This design was run with modified .lib files in place of the original ASAP7 PDK's. Gate delays, capacitances and power were changed (see the excerpt below), so these are not the results of the original ASAP7. The PDK's .lef, .gds and wire RC files are unchanged.

**config.mk**
```make
export PLATFORM = asap7
export DESIGN_NAME = eeprom_ctrl
export DESIGN_NICKNAME = d
export VERILOG_FILES = /design/src/rtl/eeprom_ctrl.sv
export SDC_FILE = /design/constraint.sdc
export NUM_CORES = 1
export LEC_CHECK = 0
export BUFFER_PORTS_ARGS = -buffer_cell BUFx2_ASAP7_75t_R
export CORE_MARGIN = 1
export CORE_UTILIZATION = 52
export CORNER = TC
export CTS_CLUSTER_SIZE = 20
export DETAILED_ROUTE_END_ITERATION = 10
export PLACE_DENSITY_LB_ADDON = 0.15
export SYNTH_ARGS = -nofsm -noshare
export SYNTH_HDL_FRONTEND = slang
export SYNTH_SLANG_ARGS = --single-unit
export TC_NLDM_LIB_FILES = /design/modified/asap7sc7p5t_AO_RVT_TT_nldm_211120.lib /design/modified/asap7sc7p5t_INVBUF_RVT_TT_nldm_220122.lib /design/modified/asap7sc7p5t_OA_RVT_TT_nldm_211120.lib /design/modified/asap7sc7p5t_SIMPLE_RVT_TT_nldm_211120.lib /design/modified/asap7sc7p5t_SEQ_RVT_TT_nldm_220123.lib
```
**constraint.sdc**
```tcl
# times in ps, capacitances in fF
create_clock -name clk -period 191 [get_ports clk]
set_clock_uncertainty 5 [all_clocks]
set_input_delay 28.65 -clock clk [delete_from_list [all_inputs] [get_ports clk]]
set_output_delay 28.65 -clock clk [all_outputs]
set_load 5 [all_outputs]
```
**src/rtl/eeprom_ctrl.sv**
```systemverilog
// eeprom_ctrl: turns valid/ready requests into timed ce_n/oe_n/we_n strobe sequences for a 2K x 8 parallel EEPROM.
// Optional write read-back verify is enabled by defining EEPROM_CTRL_WR_VERIFY_EN.
module eeprom_ctrl #(
  parameter int ADDR_W    = 11,
  parameter int DATA_W    = 8,
  parameter int SETUP_CYC = 1,
  parameter int PULSE_CYC = 2,
  parameter int HOLD_CYC  = 1,
  parameter int READ_CYC  = 2
) (
  input  logic              clk,
  input  logic              rst,
  input  logic              req_valid,
  output logic              req_ready,
  input  logic              req_we,
  input  logic [ADDR_W-1:0] req_addr,
  input  logic [DATA_W-1:0] req_wdata,
  output logic              done,
  output logic [DATA_W-1:0] rdata,
  output logic              err,
  output logic              ce_n,
  output logic              oe_n,
  output logic              we_n,
  output logic [ADDR_W-1:0] addr,
  output logic [DATA_W-1:0] data_out,
  output logic              data_oe,
  input  logic [DATA_W-1:0] data_in
);

  localparam int MAX_AB  = (SETUP_CYC > PULSE_CYC) ? SETUP_CYC : PULSE_CYC;
  localparam int MAX_CD  = (HOLD_CYC > READ_CYC) ? HOLD_CYC : READ_CYC;
  localparam int MAX_CYC = (MAX_AB > MAX_CD) ? MAX_AB : MAX_CD;
  localparam int CNT_W   = $clog2(MAX_CYC) + 1;

  localparam logic [CNT_W-1:0] SETUP_LD = CNT_W'(SETUP_CYC - 1);
  localparam logic [CNT_W-1:0] PULSE_LD = CNT_W'(PULSE_CYC - 1);
  localparam logic [CNT_W-1:0] HOLD_LD  = CNT_W'(HOLD_CYC - 1);
  localparam logic [CNT_W-1:0] READ_LD  = CNT_W'(READ_CYC - 1);

`ifdef EEPROM_CTRL_WR_VERIFY_EN
  typedef enum logic [2:0] {IDLE, W_SETUP, W_PULSE, W_HOLD, R_ACCESS, V_READ} state_t;
`else
  typedef enum logic [2:0] {IDLE, W_SETUP, W_PULSE, W_HOLD, R_ACCESS} state_t;
`endif

  state_t           state, nxt;
  logic [CNT_W-1:0] cnt, cnt_nxt;
  logic             accept, finish, sample;
  logic             ce_d, oe_d, we_d, drv_d;
`ifdef EEPROM_CTRL_WR_VERIFY_EN
  logic             verify;
`endif

  assign req_ready = (state == IDLE);

  always_comb begin
    nxt     = state;
    cnt_nxt = cnt - 1'b1;
    accept  = 1'b0;
    finish  = 1'b0;
    sample  = 1'b0;
`ifdef EEPROM_CTRL_WR_VERIFY_EN
    verify  = 1'b0;
`endif
    case (state)
      IDLE: begin
        cnt_nxt = cnt;
        if (req_valid) begin
          accept = 1'b1;
          if (req_we) begin
            nxt     = W_SETUP;
            cnt_nxt = SETUP_LD;
          end else begin
            nxt     = R_ACCESS;
            cnt_nxt = READ_LD;
          end
        end
      end
      W_SETUP: if (cnt == '0) begin
        nxt     = W_PULSE;
        cnt_nxt = PULSE_LD;
      end
      W_PULSE: if (cnt == '0) begin
        nxt     = W_HOLD;
        cnt_nxt = HOLD_LD;
      end
      W_HOLD: if (cnt == '0) begin
`ifdef EEPROM_CTRL_WR_VERIFY_EN
        nxt     = V_READ;
        cnt_nxt = READ_LD;
`else
        nxt     = IDLE;
        finish  = 1'b1;
`endif
      end
      R_ACCESS: if (cnt == '0) begin
        nxt    = IDLE;
        finish = 1'b1;
        sample = 1'b1;
      end
`ifdef EEPROM_CTRL_WR_VERIFY_EN
      V_READ: if (cnt == '0) begin
        nxt    = IDLE;
        finish = 1'b1;
        sample = 1'b1;
        verify = 1'b1;
      end
`endif
      default: nxt = IDLE;
    endcase
  end

  // Pins are decoded from the next state and registered, so each strobe lines up with its state.
  always_comb begin
    ce_d  = 1'b1;
    oe_d  = 1'b1;
    we_d  = 1'b1;
    drv_d = 1'b0;
    case (nxt)
      W_SETUP, W_HOLD: begin
        ce_d  = 1'b0;
        drv_d = 1'b1;
      end
      W_PULSE: begin
        ce_d  = 1'b0;
        we_d  = 1'b0;
        drv_d = 1'b1;
      end
      R_ACCESS: begin
        ce_d = 1'b0;
        oe_d = 1'b0;
      end
`ifdef EEPROM_CTRL_WR_VERIFY_EN
      V_READ: begin
        ce_d = 1'b0;
        oe_d = 1'b0;
      end
`endif
      default: ;
    endcase
  end

  always_ff @(posedge clk or posedge rst) begin
    if (rst) begin
      state    <= IDLE;
      cnt      <= '0;
      ce_n     <= 1'b1;
      oe_n     <= 1'b1;
      we_n     <= 1'b1;
      data_oe  <= 1'b0;
      addr     <= '0;
      data_out <= '0;
      rdata    <= '0;
      done     <= 1'b0;
      err      <= 1'b0;
    end else begin
      state   <= nxt;
      cnt     <= cnt_nxt;
      ce_n    <= ce_d;
      oe_n    <= oe_d;
      we_n    <= we_d;
      data_oe <= drv_d;
      done    <= finish;
      if (accept) addr <= req_addr;
      if (accept && req_we) data_out <= req_wdata;
      if (sample) rdata <= data_in;
`ifdef EEPROM_CTRL_WR_VERIFY_EN
      // data_out still holds the latched write data during the read-back.
      err <= verify && (data_in != data_out);
`else
      err <= 1'b0;
`endif
    end
  end

endmodule
```
**asap7_excerpts/config.mk**
```make
# Excerpt of asap7/config.mk
# The design's config.mk overrides what is set with ?=.
export DONT_USE_CELLS          = *x1p*_ASAP7* *xp*_ASAP7*
export DONT_USE_CELLS          += SDF* ICG*
export MIN_ROUTING_LAYER       ?= M2
export MIN_CLK_ROUTING_LAYER   ?= M4
export MAX_ROUTING_LAYER       ?= M7
```
**asap7_excerpts/tech.lef**
```lef
# Excerpt of asap7/lef/asap7_tech_1x_201209.lef
LAYER M1
  TYPE ROUTING ;
  DIRECTION VERTICAL ;
  PITCH 0.036 ;
  WIDTH 0.018 ;
END M1
LAYER M2
  TYPE ROUTING ;
  DIRECTION HORIZONTAL ;
  WIDTH 0.018 ;
  PITCH 0.045 0.036 ;
END M2
LAYER M3
  TYPE ROUTING ;
  DIRECTION VERTICAL ;
  PITCH 0.036 ;
  WIDTH 0.018 ;
END M3
LAYER M4
  TYPE ROUTING ;
  DIRECTION HORIZONTAL ;
  PITCH 0.048 ;
  WIDTH 0.024 ;
END M4
LAYER M5
  TYPE ROUTING ;
  DIRECTION VERTICAL ;
  PITCH 0.048 ;
  WIDTH 0.024 ;
END M5
LAYER M6
  TYPE ROUTING ;
  DIRECTION HORIZONTAL ;
  PITCH 0.064 ;
  WIDTH 0.032 ;
END M6
LAYER M7
  TYPE ROUTING ;
  DIRECTION VERTICAL ;
  PITCH 0.064 ;
  WIDTH 0.032 ;
  TYPE ROUTING ;
  DIRECTION VERTICAL ;
END M7
# Excerpt of asap7/lef/asap7sc7p5t_28_R_1x_220121a.lef
SITE asap7sc7p5t
  CLASS CORE ;
  SIZE 0.054 BY 0.270 ;
END asap7sc7p5t
```
**asap7_excerpts/setRC.tcl**
```tcl
# Excerpt of asap7/setRC.tcl
# Resistance in kohm and capacitance in fF, per um of wire. Final timing uses extracted values instead.
set_layer_rc -layer M2 -resistance 4.62311E-02 -capacitance 1.84542E-01
set_layer_rc -layer M3 -resistance 3.63251E-02 -capacitance 1.53955E-01
set_layer_rc -layer M4 -resistance 2.03083E-02 -capacitance 1.89434E-01
set_layer_rc -layer M5 -resistance 1.93005E-02 -capacitance 1.71593E-01
set_layer_rc -layer M6 -resistance 1.18619E-02 -capacitance 1.76146E-01
set_layer_rc -layer M7 -resistance 1.25311E-02 -capacitance 1.47030E-01
set_wire_rc -signal -resistance 3.23151E-02 -capacitance 1.73323E-01
set_wire_rc -clock -resistance 5.13971E-02 -capacitance 1.44549E-01
```
**asap7_excerpts/modified/cells.lib**
```liberty
/* modified .lib: these are not the original PDK's values */
/* Excerpt of the modified library that the flow read. Cells: for some kinds of gate, the type with
   the most total area after synthesis of run 1. It also covers part of the worst setup path after
   layout of run 1. Some of that path's arcs have their delay table, with only the index points near
   the path's slews and loads. The other tables are samples, cut to their first index points. All
   files have the units and conditions of the first. Other cells, attributes and tables are omitted.
   */
/* /design/modified/asap7sc7p5t_AO_RVT_TT_nldm_211120.lib (modified) */
library (asap7sc7p5t_AO_RVT_TT_nldm_211120) {
  delay_model : table_lookup;
  capacitive_load_unit (1,ff);
  leakage_power_unit : "1pW";
  time_unit : "1ps";
  voltage_unit : "1V";
  nom_voltage : 0.7;
  lu_table_template (delay_template_7x7_x1) {
    variable_1 : input_net_transition;
    variable_2 : total_output_net_capacitance;
  }
  cell (AO21x1_ASAP7_75t_R) {
    area : 0.08748;
    leakage_power () {
      value : 163.8;
    }
    pin (Y) {
      direction : output;
      function : "(A1 * A2) + (B)";
      timing () {
        related_pin : "A1";
        timing_sense : positive_unate;
        timing_type : combinational;
        cell_rise (delay_template_7x7_x1) {
          index_1 ("5, 10, 20");
          index_2 ("0.72, 1.44");
          values ( \
            "11.2751, 13.4881", \
            "12.0243, 14.2362", \
            "13.4005, 15.6148" \
          );
        }
      }
    }
    pin (A1) {
      direction : input;
      capacitance : 0.417019;
      rise_capacitance : 0.417019;
      fall_capacitance : 0.410609;
    }
    pin (A2) {
      direction : input;
      capacitance : 0.427515;
      rise_capacitance : 0.427515;
      fall_capacitance : 0.427207;
    }
    pin (B) {
      direction : input;
      capacitance : 0.428053;
      rise_capacitance : 0.423382;
      fall_capacitance : 0.428053;
    }
  }
}
/* /design/modified/asap7sc7p5t_INVBUF_RVT_TT_nldm_220122.lib (modified) */
library (asap7sc7p5t_INVBUF_RVT_TT_nldm_211120) {
  lu_table_template (delay_template_7x7_x1) {
    variable_1 : input_net_transition;
    variable_2 : total_output_net_capacitance;
  }
  cell (BUFx2_ASAP7_75t_R) {
    area : 0.0729;
    pin (Y) {
      direction : output;
      function : "A";
      timing () {
        related_pin : "A";
        timing_sense : positive_unate;
        timing_type : combinational;
        cell_rise (delay_template_7x7_x1) {
          index_1 ("10, 20, 40");
          index_2 ("2.88, 5.76");
          values ( \
            "14.2229, 18.1638", \
            "16.3296, 20.1825", \
            "19.8656, 23.7587" \
          );
        }
      }
    }
    pin (A) {
      direction : input;
      capacitance : 0.577021;
      rise_capacitance : 0.577021;
      fall_capacitance : 0.576968;
    }
  }
  cell (BUFx6f_ASAP7_75t_R) {
    area : 0.1458;
    leakage_power () {
      value : 585.259;
    }
    pin (Y) {
      direction : output;
      function : "A";
      timing () {
        related_pin : "A";
        timing_sense : positive_unate;
        timing_type : combinational;
        cell_rise (delay_template_7x7_x1) {
          index_1 ("10, 20, 40, 80");
          index_2 ("5.76, 11.52");
          values ( \
            "12.0553, 14.7808", \
            "14.1646, 16.8788", \
            "17.402, 20.146", \
            "21.8266, 24.6184" \
          );
        }
      }
    }
    pin (A) {
      direction : input;
      capacitance : 1.2991;
      rise_capacitance : 1.29783;
      fall_capacitance : 1.2991;
    }
  }
  cell (INVx1_ASAP7_75t_R) {
    area : 0.04374;
    leakage_power () {
      value : 103.341;
    }
    pin (Y) {
      direction : output;
      function : "!A";
      timing () {
        related_pin : "A";
        timing_sense : negative_unate;
        timing_type : combinational;
        cell_rise (delay_template_7x7_x1) {
          index_1 ("5, 10, 20");
          index_2 ("0.72, 1.44");
          values ( \
            "6.21643, 8.85712", \
            "7.82942, 10.4543", \
            "10.4339, 13.7417" \
          );
        }
      }
    }
    pin (A) {
      direction : input;
      capacitance : 0.471145;
      rise_capacitance : 0.471145;
      fall_capacitance : 0.470932;
    }
  }
}
/* /design/modified/asap7sc7p5t_OA_RVT_TT_nldm_211120.lib (modified) */
library (asap7sc7p5t_OA_RVT_TT_nldm_211120) {
  lu_table_template (delay_template_7x7_x1) {
    variable_1 : input_net_transition;
    variable_2 : total_output_net_capacitance;
  }
  power_lut_template (power_template_7x7_x1) {
    variable_1 : input_transition_time;
    variable_2 : total_output_net_capacitance;
  }
  cell (OA21x2_ASAP7_75t_R) {
    area : 0.10206;
    leakage_power () {
      value : 286.293;
    }
    pin (Y) {
      direction : output;
      function : "(A1 * B) + (A2 * B)";
      timing () {
        related_pin : "A1";
        timing_sense : positive_unate;
        timing_type : combinational;
        cell_rise (delay_template_7x7_x1) {
          index_1 ("5, 10");
          index_2 ("1.44, 2.88");
          values ( \
            "13.6727, 16.0633", \
            "14.6585, 17.0475" \
          );
        }
      }
      internal_power () {
        related_pin : "B";
        when : "(!A1 * A2)";
        rise_power (power_template_7x7_x1) {
          index_1 ("5, 10");
          index_2 ("1.44, 2.88");
          values ( \
            "0.19566, 0.205116", \
            "0.191489, 0.200659" \
          );
        }
      }
    }
    pin (A1) {
      direction : input;
      capacitance : 0.610152;
      rise_capacitance : 0.601859;
      fall_capacitance : 0.610152;
    }
    pin (A2) {
      direction : input;
      capacitance : 0.64338;
      rise_capacitance : 0.642316;
      fall_capacitance : 0.64338;
    }
    pin (B) {
      direction : input;
      capacitance : 0.629919;
      rise_capacitance : 0.629919;
      fall_capacitance : 0.621622;
    }
  }
}
/* /design/modified/asap7sc7p5t_SIMPLE_RVT_TT_nldm_211120.lib (modified) */
library (asap7sc7p5t_SIMPLE_RVT_TT_nldm_211120) {
  lu_table_template (delay_template_7x7_x1) {
    variable_1 : input_net_transition;
    variable_2 : total_output_net_capacitance;
  }
  power_lut_template (power_template_7x7_x1) {
    variable_1 : input_transition_time;
    variable_2 : total_output_net_capacitance;
  }
  cell (AND3x1_ASAP7_75t_R) {
    area : 0.08748;
    pin (Y) {
      direction : output;
      function : "(A * B * C)";
      timing () {
        related_pin : "C";
        timing_sense : positive_unate;
        timing_type : combinational;
        cell_rise (delay_template_7x7_x1) {
          index_1 ("5, 10, 20");
          index_2 ("1.44, 2.88, 5.76");
          values ( \
            "19.2057, 23.7988, 32.18", \
            "19.899, 24.4863, 32.8745", \
            "21.1355, 25.7118, 34.0955" \
          );
        }
      }
    }
    pin (A) {
      direction : input;
      capacitance : 0.672321;
      rise_capacitance : 0.671576;
      fall_capacitance : 0.672321;
    }
    pin (B) {
      direction : input;
      capacitance : 0.630437;
      rise_capacitance : 0.630437;
      fall_capacitance : 0.616855;
    }
    pin (C) {
      direction : input;
      capacitance : 0.629611;
      rise_capacitance : 0.629611;
      fall_capacitance : 0.614776;
    }
  }
  cell (AND5x2_ASAP7_75t_R) {
    area : 0.2916;
    leakage_power () {
      value : 278.195;
    }
    pin (Y) {
      direction : output;
      function : "(A * B * C * D * E)";
    }
    pin (A) {
      direction : input;
      capacitance : 1.13705;
      rise_capacitance : 1.13038;
      fall_capacitance : 1.13705;
    }
    pin (B) {
      direction : input;
      capacitance : 1.08183;
      rise_capacitance : 1.08183;
      fall_capacitance : 1.04291;
    }
    pin (C) {
      direction : input;
      capacitance : 1.11471;
      rise_capacitance : 1.11471;
      fall_capacitance : 1.07504;
    }
    pin (D) {
      direction : input;
      capacitance : 1.08028;
      rise_capacitance : 1.08028;
      fall_capacitance : 1.03362;
    }
    pin (E) {
      direction : input;
      capacitance : 1.06582;
      rise_capacitance : 1.06582;
      fall_capacitance : 1.02098;
    }
  }
  cell (NAND2x2_ASAP7_75t_R) {
    area : 0.1458;
    leakage_power () {
      value : 248.161;
    }
    pin (Y) {
      direction : output;
      function : "(!A) + (!B)";
      timing () {
        related_pin : "A";
        timing_sense : negative_unate;
        timing_type : combinational;
        cell_rise (delay_template_7x7_x1) {
          index_1 ("5, 10");
          index_2 ("1.44, 2.88");
          values ( \
            "10.2049, 13.2107", \
            "11.8815, 14.8462" \
          );
        }
      }
    }
    pin (A) {
      direction : input;
      capacitance : 1.86439;
      rise_capacitance : 1.86439;
      fall_capacitance : 1.79211;
    }
    pin (B) {
      direction : input;
      capacitance : 1.97833;
      rise_capacitance : 1.977;
      fall_capacitance : 1.97833;
    }
  }
  cell (NOR2x1_ASAP7_75t_R) {
    area : 0.08748;
    leakage_power () {
      value : 163.305;
    }
    pin (Y) {
      direction : output;
      function : "(!A * !B)";
      timing () {
        related_pin : "A";
        timing_sense : negative_unate;
        timing_type : combinational;
        cell_rise (delay_template_7x7_x1) {
          index_1 ("5, 10, 20");
          index_2 ("0.72, 1.44");
          values ( \
            "6.17244, 8.03836", \
            "7.17242, 9.05307", \
            "8.76012, 10.8528" \
          );
        }
      }
    }
    pin (A) {
      direction : input;
      capacitance : 0.951292;
      rise_capacitance : 0.915556;
      fall_capacitance : 0.951292;
    }
    pin (B) {
      direction : input;
      capacitance : 0.966321;
      rise_capacitance : 0.966321;
      fall_capacitance : 0.963974;
    }
  }
  cell (OR2x2_ASAP7_75t_R) {
    area : 0.08748;
    leakage_power () {
      value : 321.398;
    }
    pin (Y) {
      direction : output;
      function : "(A) + (B)";
      timing () {
        related_pin : "A";
        timing_sense : positive_unate;
        timing_type : combinational;
        cell_rise (delay_template_7x7_x1) {
          index_1 ("5, 10");
          index_2 ("1.44, 2.88");
          values ( \
            "13.0831, 15.4687", \
            "14.3305, 16.7274" \
          );
        }
      }
      internal_power () {
        related_pin : "B";
        rise_power (power_template_7x7_x1) {
          index_1 ("5, 10, 20");
          index_2 ("1.44, 2.88, 5.76");
          values ( \
            "0.15752, 0.165552, 0.173046", \
            "0.15394, 0.161912, 0.169705", \
            "0.146245, 0.151942, 0.157782" \
          );
        }
      }
    }
    pin (A) {
      direction : input;
      capacitance : 0.440844;
      rise_capacitance : 0.431048;
      fall_capacitance : 0.440844;
    }
    pin (B) {
      direction : input;
      capacitance : 0.453065;
      rise_capacitance : 0.453065;
      fall_capacitance : 0.452016;
    }
  }
  cell (TIEHIx1_ASAP7_75t_R) {
    area : 0.04374;
    leakage_power () {
      value : 1.30648;
    }
    pin (H) {
      direction : output;
      function : "1";
    }
  }
}
/* /design/modified/asap7sc7p5t_SEQ_RVT_TT_nldm_220123.lib (modified) */
library (asap7sc7p5t_SEQ_RVT_TT_nldm_220123) {
  lu_table_template (delay_template_7x7) {
    variable_1 : input_net_transition;
    variable_2 : total_output_net_capacitance;
  }
  power_lut_template (passive_power_template_7x1) {
    variable_1 : input_transition_time;
  }
  cell (DFFASRHQNx1_ASAP7_75t_R) {
    area : 0.37908;
    leakage_power () {
      value : 375.122;
    }
    pin (QN) {
      direction : output;
      function : "IQN";
      timing () {
        related_pin : "CLK";
        timing_sense : non_unate;
        timing_type : rising_edge;
        cell_rise (delay_template_7x7) {
          index_1 ("10, 20, 40");
          index_2 ("1.44, 2.88");
          values ( \
            "42.4828, 48.7132", \
            "44.9449, 51.1685", \
            "49.006, 55.2376" \
          );
        }
      }
    }
    pin (CLK) {
      direction : input;
      capacitance : 0.402722;
      rise_capacitance : 0.402722;
      fall_capacitance : 0.401154;
      internal_power () {
        when : "(!D * !RESETN * !SETN * !QN)";
        rise_power (passive_power_template_7x1) {
          index_1 ("5, 10");
          values ( \
            "0.38717, 0.382957" \
          );
        }
      }
    }
    pin (D) {
      direction : input;
      capacitance : 0.488661;
      rise_capacitance : 0.488661;
      fall_capacitance : 0.486117;
    }
    pin (RESETN) {
      direction : input;
      capacitance : 0.643617;
      rise_capacitance : 0.643617;
      fall_capacitance : 0.641472;
    }
    pin (SETN) {
      direction : input;
      capacitance : 0.939122;
      rise_capacitance : 0.937199;
      fall_capacitance : 0.939122;
    }
    ff (IQN,IQNN) {
      clear : "!SETN";
      clocked_on : "CLK";
      next_state : "!D";
      preset : "!RESETN";
    }
  }
}
```
Results with the modified .lib:
Word level (Yosys, flattened, before mapping). Index checks and enable logic that the tools add are counted.

Bits in registers: 37. Output and inout bits: 34. Logic and storage cells: 46.

$add $sub $neg: 1. Equal/unequal tests: 9. Multiplexer cells: 20. Reductions and logical operators: 6.

Operators with widths (number): 2-to-1 mux 3 bit (5); == test 3 x 2 -> 1 bit (second input constant) (4); one-hot mux 3 bit (4 select lines) (1); 2-to-1 mux 1 bit (10); == test 3 x 1 -> 1 bit (second input constant) (2); == test 3 bit (second input constant) (2); 2-to-1 mux 2 bit (3); one-hot mux 2 bit (3 select lines) (1); OR reduction 4 bit (1); zero test 3 bit (1); OR reduction 3 bit (1); zero test 2 bit (1); inequality test 2 bit (second input constant) (1); OR reduction 2 bit (1); subtractor 2 x 1 -> 2 bit (second input constant) (1); logical AND 1 bit (1).

Logic depth before layout (Yosys ltp). Gate-level depths: netlist of run 1.

Depth in word-level cells: 6. Gate-level depth with buffers: 6. Mapped depth without buffers: 3.

Worst setup path after synthesis of run 1. OpenSTA, ideal clock, no wires.

Kind: register -> register. From: register state[2]. To: register cnt[0]. Setup time: 13.1 ps. Arrival time: 127.5 ps. Data required time: 172.9 ps. Setup slack: 45.4 ps. Cell stages (with the launch flop): 6. Path buffers: 3. Clock period less this slack: 145.6 ps. Cells stage by stage: DFFASRHQNx1 > BUFx6f > AND4x2 > BUFx6f > AO221x1 > BUFx3.

Word-level cells in the longest chain between the ends: 2.

RTL lines: from (decl) (RTL line 46) `state_t state, nxt;`; from (signal assigned) (RTL line 157) `state <= nxt;`; == test 3 x 2 -> 1 bit (tied with other cells) (RTL line 65) `case (state)`; one-hot mux 2 bit (3 select lines) / inequality test 2 bit (equally long branches); to (signal assigned) (RTL line 158) `cnt <= cnt_nxt;`; to (decl) (RTL line 47) `logic [CNT_W-1:0] cnt, cnt_nxt;`.

Parallel ways exist; a longest one is shown, timed or not. A chain may end at the register's enable or synchronous reset.

Worst setup path after layout of run 1.
From: register state[0]. To: output port req_ready.

Word-level cells in the longest chain between the ends: 1.

RTL lines: zero test 3 bit (RTL line 54) `assign req_ready = (state == IDLE);`; to (decl) (RTL line 14) `output logic req_ready,`.

No other way between the ends.

Use of the excerpt's cells after synthesis of run 1.
Cells by type: DFFASRHQNx1 (number 37, area of all instances 14.026 um^2); OA21x2 (number 29, area of all instances 2.960 um^2); OR2x2 (number 21, area of all instances 1.837 um^2); INVx1 (number 40, area of all instances 1.750 um^2); BUFx6f (number 6, area of all instances 0.875 um^2); AO21x1 (number 5, area of all instances 0.437 um^2); BUFx2 (number 6, area of all instances 0.437 um^2); AND5x2 (number 1, area of all instances 0.292 um^2); NAND2x2 (number 2, area of all instances 0.292 um^2); AND3x1 (number 3, area of all instances 0.262 um^2); NOR2x1 (number 3, area of all instances 0.262 um^2); TIEHIx1 (number 1, area of all instances 0.044 um^2); types not in the excerpt (14) (number 31, area of all instances 3.237 um^2); total (number 185, area of all instances 26.711 um^2).

Slew, load and delay along the final worst setup path of run 1. Extracted parasitics: loads include the wires, and delays are computed at the effective capacitance, not at the whole load.

Kind: register -> output. Launch clock arrival: 30.7 ps.

Arc by arc: DFFASRHQNx1 (timing arc CLK->QN, transitions rise->rise, input wire delay 0.0 ps, input slew 18.1 ps, fanout 2, load capacitance 2.18 fF, cell delay 47.6 ps); BUFx6f (timing arc A->Y, transitions rise->rise, input wire delay 0.2 ps, input slew 24.5 ps, fanout 11, load capacitance 7.94 fF, cell delay 15.6 ps); AND3x1 (timing arc C->Y, transitions rise->rise, input wire delay 0.9 ps, input slew 11.2 ps, fanout 4, load capacitance 5.38 fF, cell delay 31.6 ps); BUFx2 (timing arc A->Y, transitions rise->rise, input wire delay 0.7 ps, input slew 38.7 ps, fanout 1, load capacitance 5.33 fF, cell delay 22.6 ps).

Arrival time: 150.5 ps. Data required time: 157.3 ps. Setup slack: 6.9 ps.

Results with the modified .lib:
==> summary.txt, run 1 <==
Outcome -> complete, no violations
CP required -> 157 ps
Maximum VDD drop -> 8.05 mV
Nets -> 314
Cell taking the most area after synthesis -> DFFASRHQNx1
Longest Clk Path Bufs -> 2
Share of layout cells above drive strength 1 -> 0.479
CP max stage delay -> 48 ps
# IOs -> 65
Int Pwr -> 0.000990 W
DR iter-0 viols -> 72
Drt drc -> 0
Final clock period utilization by the worst path -> 0.964
Logic gate share of total power -> 0.537
Tightest Pin Transition -> 85.0 ps
Area grow syn2layout -> 27.5%
Die area -> 84.0 sq um
FF+latch count, synth -> 37
CTS root buf -> BUFx2
Yosys warns -> 1
Detailed Place HPWL -> 359 um
First-pass iteration count of the detailed router -> 3
Mapped Cells -> 185
Tmin final -> 184 ps
Netlist cell types -> 26
Total negative slack -> 0 ps
Clock buffer count from CTS -> 5
Max_slew headroom -> 0.735
Netlist Area Pre-Place -> 26.7 sq um
RSZ-0062 raised after global routing -> false
Cells along the critical path -> BUFx6f, AND3x1, BUFx2
Seq pwr share -> 0.399
Area contributors post-synth -> DFFASRHQNx1 (53%), OA21x2 (11%), OR2x2 (6.9%), INVx1 (6.6%), BUFx6f (3.3%)
Final Hold Fails -> 0
Finished Layout Cells -> 336
Sw Ratio -> 0.346
Max Freq -> 5430 MHz
GRT Util Overall -> 0.0719
Vias -> 1898
Gpl congestion -> 0.535
Clock network power share -> 0.064
TritonCTS clock tree -> done
Starting Density -> 0.534
Multi-input gate area -> 9.19 sq um
First-pass GRT wire length -> 790 um
Reg clk slew, reported paths -> 19 ps
Routed len/inst -> 1.41 um
Dominant cell by count in the synthesized netlist -> INVx1
Critical Path Source Type -> register
Fill cells -> 319
Cell Pwr Density -> 44400 nW/um^2
Static Leak -> 34.1 nW
Die X -> 9.17 um
Vias in the first global route -> 1769
Sequential cell area -> 14.0 sq um
Mapped Avg Cell Area -> 0.144 sq um
Gr ovfl total -> 0
Slew Viols, Final -> 0
Share of flip-flops with an asynchronous set or reset -> 1.00
DR vias/cell -> 5.65
Core area -> 50.0 sq um
Clk sinks -> 37
Antenna cells -> 0
Worst path slowest cell -> DFFASRHQNx1
Post-cts hold buffer count -> 0
Crit Path Class -> register to primary output
Post-Route WL -> 475 um
CP Capture Type -> primary output
PortBufs -> 63
Worst-Skew Late Latency -> 31 ps
Post-route ant nets -> 0
Synth top area share -> 0.525
Hold WC Path Type -> input pin to register
Post-CTS Setup Bufs -> 2
Dpl cells -> 325
WP data arrival -> 150 ps
Commonest cells post-synth -> INVx1 (40), DFFASRHQNx1 (37), OA21x2 (29)
Critical-path maximum fanout -> 11
Top_reg_cell synth -> DFFASRHQNx1
Seq/Total Area, Yosys -> 0.525
Final-report setup violation count -> 0
Post-CTS sizing -> 0
Die Y -> 9.17 um
Max_cap viols -> 0
Placement Rows -> 26
Largest net degree at the start of global routing -> 28
Switching power -> 0.000523 W
H-tree depth -> 2
layer usage:
| metal | up-vias | GRT usage | routed length (um) | share of wire |
|---|---|---|---|---|
| M1 | 735 | - | - | - |
| M2 | 1005 | 0.164 | 193 | 0.41 |
| M3 | 117 | 0.133 | 221 | 0.47 |
| M4 | 41 | 0.0302 | 36 | 0.076 |
| M5 | 0 | 0.0270 | 23 | 0.048 |
| M6 | 0 | 0 | 0 | 0 |
| M7 | - | 0 | 0 | 0 |
cell type report:
class                      instances  share of cell area
multi-input combinational         90               0.270
timing repair buffer              71               0.159
tap                               52              0.0445
tie                               38              0.0488
clock buffer                       5              0.0107
inverter                          40              0.0514
sequential                        37               0.412
clock inverter                     3             0.00385
worst max-delay path, delay by kind of cell, from the launching register on:
family | cells | cell delay [ps]
buffers and inverters | 2 | 38
AND/OR/NAND/NOR | 1 | 32
flip-flops | 1 | 48
flip-flops by register name, summed over array words and instances (netlist names):
signal / flops
cnt: 2
ce_n: 1
data_oe: 1
done: 1
data_out: 8
state: 3
addr: 11
oe_n: 1
rdata: 8
we_n: 1
stage by stage:
step / utilization / worst slack [ps] / instance area [sq um] / hold WS, ps / power [W]
detailed placement: 0.664 / 14.8 / 33.2 / 39.9 / 0.00141
CTS: 0.679 / 4.02 / 34.0 / 3.93 / 0.00152
global route: 0.680 / 2.36 / 34.0 / 2.18 / 0.00156
global placement: 0.664 / 18.0 / 33.2 / 39.7 / 0.00140
finish: 0.680 / 6.89 / 34.0 / 4.41 / 0.00151
floorplan: - / 45.4 / 28.3 / 29.5 / 0.00131
cells in the final DEF, fill, tap and decap left out, types with 5 or more instances in the layout:
cell and instances:
BUFx2 68, INVx1 43, DFFASRHQNx1 37, TIEHIx1 37, OA21x2 29, OR2x2 21, OR4x1 8, BUFx3 6
AO21x1 5
power groups by stage:
stage	Clock, W	Sequential (W)	Combinational [W]
2_1_floorplan	0	0.000607	0.000707
3_3_place_gp	0	0.000621	0.000782
4_1_cts	0.0000986	0.000606	0.000811
5_1_grt	0.000105	0.000609	0.000842
3_5_place_dp	0	0.000623	0.000786
6_report	0.0000967	0.000604	0.000812
cell families after synthesis:
| logic type | Yosys count | synth area share |
|---|---|---|
| flip-flops | 37 | 0.525 |
| AO/OA/AOI/OAI | 41 | 0.163 |
| AND/OR/NAND/NOR | 49 | 0.181 |
| buffers and inverters | 56 | 0.128 |
| other | 2 | 0.00328 |
final timing paths:
kind                                to    startpoint  cells past startpoint  slack (ps)
max                          req_ready      state[0]                      3           7
min                           addr[10]  req_addr[10]                      2           4
max reg2reg                data_out[7]      state[0]                      4          29
min reg2reg                   rdata[0]      rdata[0]                      2          45
max in group asynchronous         oe_n           rst                      3         148
min in group asynchronous      addr[6]           rst                      3           7
Power figures use the tool's default switching activity.
==> inputs of run 2 (changes only) <==
--- a/config.mk
+++ b/config.mk
@@ -6,6 +6,7 @@
 export NUM_CORES = 1
 export LEC_CHECK = 0
 export BUFFER_PORTS_ARGS = -buffer_cell BUFx2_ASAP7_75t_R
+export CORE_ASPECT_RATIO = 1.4
 export CORE_MARGIN = 1
 export CORE_UTILIZATION = 52
 export CORNER = TC
Results with the modified .lib:
==> summary.txt, run 2 (synthesis gave the netlist of run 1 again) <==
Outcome -> complete, no violations
Share of layout cells above drive strength 1 -> 0.488
Switching power -> 0.000530 W
Slew Viols, Final -> 0
Worst-Skew Late Latency -> 32 ps
Critical-path maximum fanout -> 7
Drt drc -> 0
Clock buffer count from CTS -> 5
Static Leak -> 34.5 nW
Leading cell types in the layout, fill and taps excluded -> BUFx2 (68), INVx1 (41), DFFASRHQNx1 (37), TIEHIx1 (37), OA21x2 (29)
Power, Total -> 0.00152 W
Vias in the first global route -> 1904
Maximum VDD drop -> 7.30 mV
WP data arrival -> 150 ps
Max Freq -> 5440 MHz
Leading registers by flop count -> addr x11, data_out x8, rdata x8
Pre-CTS WS -> 25.7 ps
Detailed Place HPWL -> 388 um
Hold WC Path Type -> input pin to register
Post-Route WL -> 495 um
Die area -> 84.4 sq um
First-pass GRT wire length -> 816 um
Worst r2r src -> state[0]
Crit Path Class -> register to primary output
Max_cap viols -> 0
Cells along the critical path -> AND3x1, BUFx2
Final clock period utilization by the worst path -> 0.963
Post-CTS sizing -> 0
Core area -> 50.2 sq um
Tmin final -> 184 ps
Gpl congestion -> 0.537
Starting Density -> 0.532
Cell Pwr Density -> 44100 nW/um^2
Routed len/inst -> 1.43 um
Most flops, register -> addr
CTS root buf -> BUFx2
GRT Util Overall -> 0.0773
Post-route ant nets -> 0
# IOs -> 65
Total negative slack -> 0 ps
Fill cells -> 286
Reg clk slew, reported paths -> 20 ps
HP Start -> req_addr[3]
CP max stage delay -> 59 ps
RSZ-0062 raised after global routing -> false
Worst r2r path cells -> 4
Commonest non-fill, non-tap cell in the layout -> BUFx2
DR vias/cell -> 5.43
Vias -> 1883
TritonCTS clock tree -> done
Final-report setup violation count -> 0
Die Y -> 10.5 um
CP Capture Type -> primary output
Clk sinks -> 37
CP required -> 157 ps
Post-CTS Setup Bufs -> 1
Final Hold Fails -> 0
Sw Ratio -> 0.349
Reg-to-reg slack, setup -> 30 ps
Critical Path Source Type -> register
Logic gate share of total power -> 0.533
Largest register FFs -> 11
Die X -> 8.06 um
Worst path slowest cell -> DFFASRHQNx1
Max_slew headroom -> 0.692
Nets -> 315
PortBufs -> 63
Antenna cells -> 0
Seq pwr share -> 0.398
Final core utilization -> 0.686
H-tree depth -> 2
Gr ovfl total -> 0
First-pass iteration count of the detailed router -> 4
Tightest Pin Transition -> 98.7 ps
Hold Path Stages -> 2
Area grow syn2layout -> 28.9%
Longest Clk Path Bufs -> 2
Int Pwr -> 0.000990 W
Post-cts hold buffer count -> 0
DR iter-0 viols -> 70
Placement Rows -> 31
Post-route setup slack -> 7.03 ps
Hold endpoint -> addr[3]
Clock network power share -> 0.070
Worst R2R End -> data_out[4]
Largest net degree at the start of global routing -> 23
-- run 2: cell types whose count changed in the layout (fill, tap and decap cells not counted) --
cell / delta
INVx1: -2
BUFx3: +2
BUFx6f: -1
INVx2: +1
INVx4: +1
-- run 2: final cells by class --
class / instances / area (sq um) / share of cell area
multi-input cells: 90 / 9.19 / 0.267
clock buffers: 5 / 0.365 / 0.0106
clock inverters: 3 / 0.190 / 0.00551
inverters: 40 / 1.75 / 0.0508
tie cells: 38 / 1.66 / 0.0483
repair buffers: 72 / 5.44 / 0.158
flip-flops and latches: 37 / 14.0 / 0.407
well taps: 62 / 1.81 / 0.0525
-- run 2: routing by layer --
metal  part of all wire  GRT usage  wire [um]
M4                0.095     0.0367         47
M6                    0          0          0
M3                 0.50      0.161        246
M2                 0.34      0.143        167
M5                0.067     0.0401         33
M7                    0          0          0
-- run 2: critical path: cells and delay by family (launching register included) --
| kind | cells | cell delay, ps |
|---|---|---|
| simple gates | 1 | 35 |
| buf+inv | 1 | 23 |
| flops | 1 | 59 |
-- run 2: worst max path at each step --
stage	startpoint	to	slack [ps]
2_1_floorplan	state[2]	cnt[0]	45
3_3_place_gp	state[1]	data_out[2]	28
3_5_place_dp	state[1]	data_out[6]	26
4_1_cts	state[2]	req_ready	1
5_1_grt	state[0]	req_ready	3
6_report	state[0]	req_ready	7
-- run 2: power by group through the flow --
stage | clock, W | sequential, W | combinational (W)
3_5_place_dp | 0 | 0.000624 | 0.000793
3_3_place_gp | 0 | 0.000623 | 0.000790
5_1_grt | 0.000114 | 0.000610 | 0.000844
2_1_floorplan | 0 | 0.000607 | 0.000707
6_report | 0.000106 | 0.000604 | 0.000809
4_1_cts | 0.000107 | 0.000607 | 0.000809
-- run 2: per-stage QoR --
stage | hold WS, ps | cells | area [sq um]
after floorplan | 29.5 | 221 | 28.3
after CTS | 2.51 | 346 | 34.3
after global routing | 0.770 | 347 | 34.4
after detailed placement | 39.9 | 337 | 33.7
final | 3.34 | 347 | 34.4
after global placement | 39.8 | 337 | 33.7
==> inputs of run 3 (changes only) <==
--- a/config.mk
+++ b/config.mk
@@ -8,7 +8,7 @@
 export BUFFER_PORTS_ARGS = -buffer_cell BUFx2_ASAP7_75t_R
 export CORE_ASPECT_RATIO = 1.4
 export CORE_MARGIN = 1
-export CORE_UTILIZATION = 52
+export CORE_UTILIZATION = 40
 export CORNER = TC
 export CTS_CLUSTER_SIZE = 20
 export DETAILED_ROUTE_END_ITERATION = 10
Results with the modified .lib:
==> summary.txt, run 3 (synthesis gave the netlist of run 1 again) <==
Outcome -> complete, no violations
WP data arrival -> 150 ps
CP Capture Type -> primary output
Drt drc -> 0
GRT Util Overall -> 0.0642
# IOs -> 65
Hold Path Stages -> 2
Finished Layout Cells -> 358
Die area -> 104 sq um
Largest register FFs -> 11
PortBufs -> 63
Core area -> 64.8 sq um
Post-CTS sizing -> 0
Reg-to-reg slack, setup -> 33 ps
Post-CTS Setup Bufs -> 0
Hold WC Path Type -> input pin to register
Vias in the first global route -> 1944
Worst-Skew Late Latency -> 32 ps
Tmin final -> 184 ps
Placement Rows -> 35
Final-report setup violation count -> 0
DR iter-0 viols -> 50
Post-Route WL -> 514 um
Dpl cells -> 346
Max_slew headroom -> 0.785
Gr ovfl total -> 0
Reg clk slew, reported paths -> 21 ps
Final Hold Fails -> 0
Worst R2R End -> addr[2]
HP Start -> req_addr[7]
Leading registers by flop count -> addr x11, data_out x8, rdata x8
Largest net degree at the start of global routing -> 21
Critical Path Source Type -> register
Final core utilization -> 0.540
Worst r2r src -> state[2]
Nets -> 318
Crit Path Class -> register to primary output
Starting Density -> 0.412
Share of layout cells above drive strength 1 -> 0.493
TritonCTS clock tree -> done
Hold endpoint -> addr[7]
Clock buffer count from CTS -> 5
Max_cap viols -> 0
RSZ-0062 raised after global routing -> false
Leading cell types in the layout, fill and taps excluded -> BUFx2 (72), INVx1 (41), DFFASRHQNx1 (37), TIEHIx1 (37), OA21x2 (29)
Critical-path maximum fanout -> 7
Cells along the critical path -> AND3x1, BUFx2
Post-route ant nets -> 0
H-tree depth -> 2
First-pass GRT wire length -> 845 um
Worst r2r path cells -> 3
Max Freq -> 5430 MHz
Die X -> 8.91 um
Longest Clk Path Bufs -> 2
Die Y -> 11.7 um
Routed len/inst -> 1.44 um
Tightest Pin Transition -> 68.8 ps
Detailed Place HPWL -> 391 um
Maximum VDD drop -> 7.00 mV
Slew Viols, Final -> 0
Final clock period utilization by the worst path -> 0.964
Vias -> 1856
Static Leak -> 34.9 nW
Area grow syn2layout -> 31.1%
Commonest non-fill, non-tap cell in the layout -> BUFx2
Clk sinks -> 37
First-pass iteration count of the detailed router -> 3
Total negative slack -> 0 ps
DR vias/cell -> 5.18
Antenna cells -> 0
CTS root buf -> BUFx2
Gpl congestion -> 0.518
Worst path slowest cell -> DFFASRHQNx1
Fill cells -> 395
Most flops, register -> addr
CP required -> 157 ps
CP max stage delay -> 58 ps
Cell Pwr Density -> 44100 nW/um^2
[run 3: changes by cell type in the layout (fill, tap and decap cells not counted)]
cell | before | now
BUFx6f | 1 | 3
INVx4 | 1 | 0
BUFx2 | 68 | 72
INVx2 | 1 | 0
BUFx3 | 8 | 7
[run 3: metal layers]
metal	track usage	wire, um	share of wire	vias up
M3	0.133	248	0.48	114
M6	0	0	0	0
M5	0.0308	36	0.070	0
M1	-	-	-	743
M7	0	0	0	-
M4	0.0254	43	0.084	39
M2	0.125	186	0.36	960
[run 3: layout make-up]
type,count,area [sq um],share of cell area
clock buffer,7,0.656,0.0187
clock inverter,1,0.0437,0.00125
inverter,40,1.75,0.0500
multi-input combinational,90,9.19,0.262
sequential,37,14.0,0.401
tap,70,2.04,0.0583
tie,38,1.66,0.0475
timing repair buffer,75,5.64,0.161
[run 3: what timing repair did]
action / 4_1_cts / 5_1_grt
hold buffers: 0 / 4
endpoints found under the setup margin: 0 / 0
hold endpoints to repair: 0 / 4
[run 3: critical path: cells and delay by family, from the launching register on]
kind	cells	cell delay [ps]
flip-flops	1	58
buffers and inverters	1	23
AND/OR/NAND/NOR	1	37
[run 3: per-stage QoR]
stage	instance area, sq um	setup slack [ps]	hold slack (ps)	power (W)
5_1_grt	35.0	0.536	0.478	0.00159
4_1_cts	34.7	5.13	1.81	0.00155
3_5_place_dp	34.0	35.0	39.9	0.00142
2_1_floorplan	28.3	45.4	29.5	0.00131
6_report	35.0	6.91	2.96	0.00154
3_3_place_gp	34.0	36.6	39.8	0.00142
[run 3: worst max-delay path by stage]
| stage | startpoint | to | slack (ps) | depth (start not counted) |
|---|---|---|---|---|
| 3_5_place_dp | state[2] | data_out[0] | 35 | 3 |
| 6_report | state[2] | req_ready | 7 | 2 |
| 5_1_grt | state[2] | req_ready | 0.5 | 2 |
| 3_3_place_gp | state[2] | addr[4] | 37 | 3 |
| 4_1_cts | state[2] | req_ready | 5 | 2 |
| 2_1_floorplan | state[2] | cnt[0] | 45 | 5 |
[run 3: report_power, final]
part           total (W)  internal (W)  switching (W)
clock network   0.000130     0.0000612      0.0000689
registers       0.000608      0.000567      0.0000409
logic           0.000804      0.000386       0.000419
total            0.00154       0.00101       0.000529
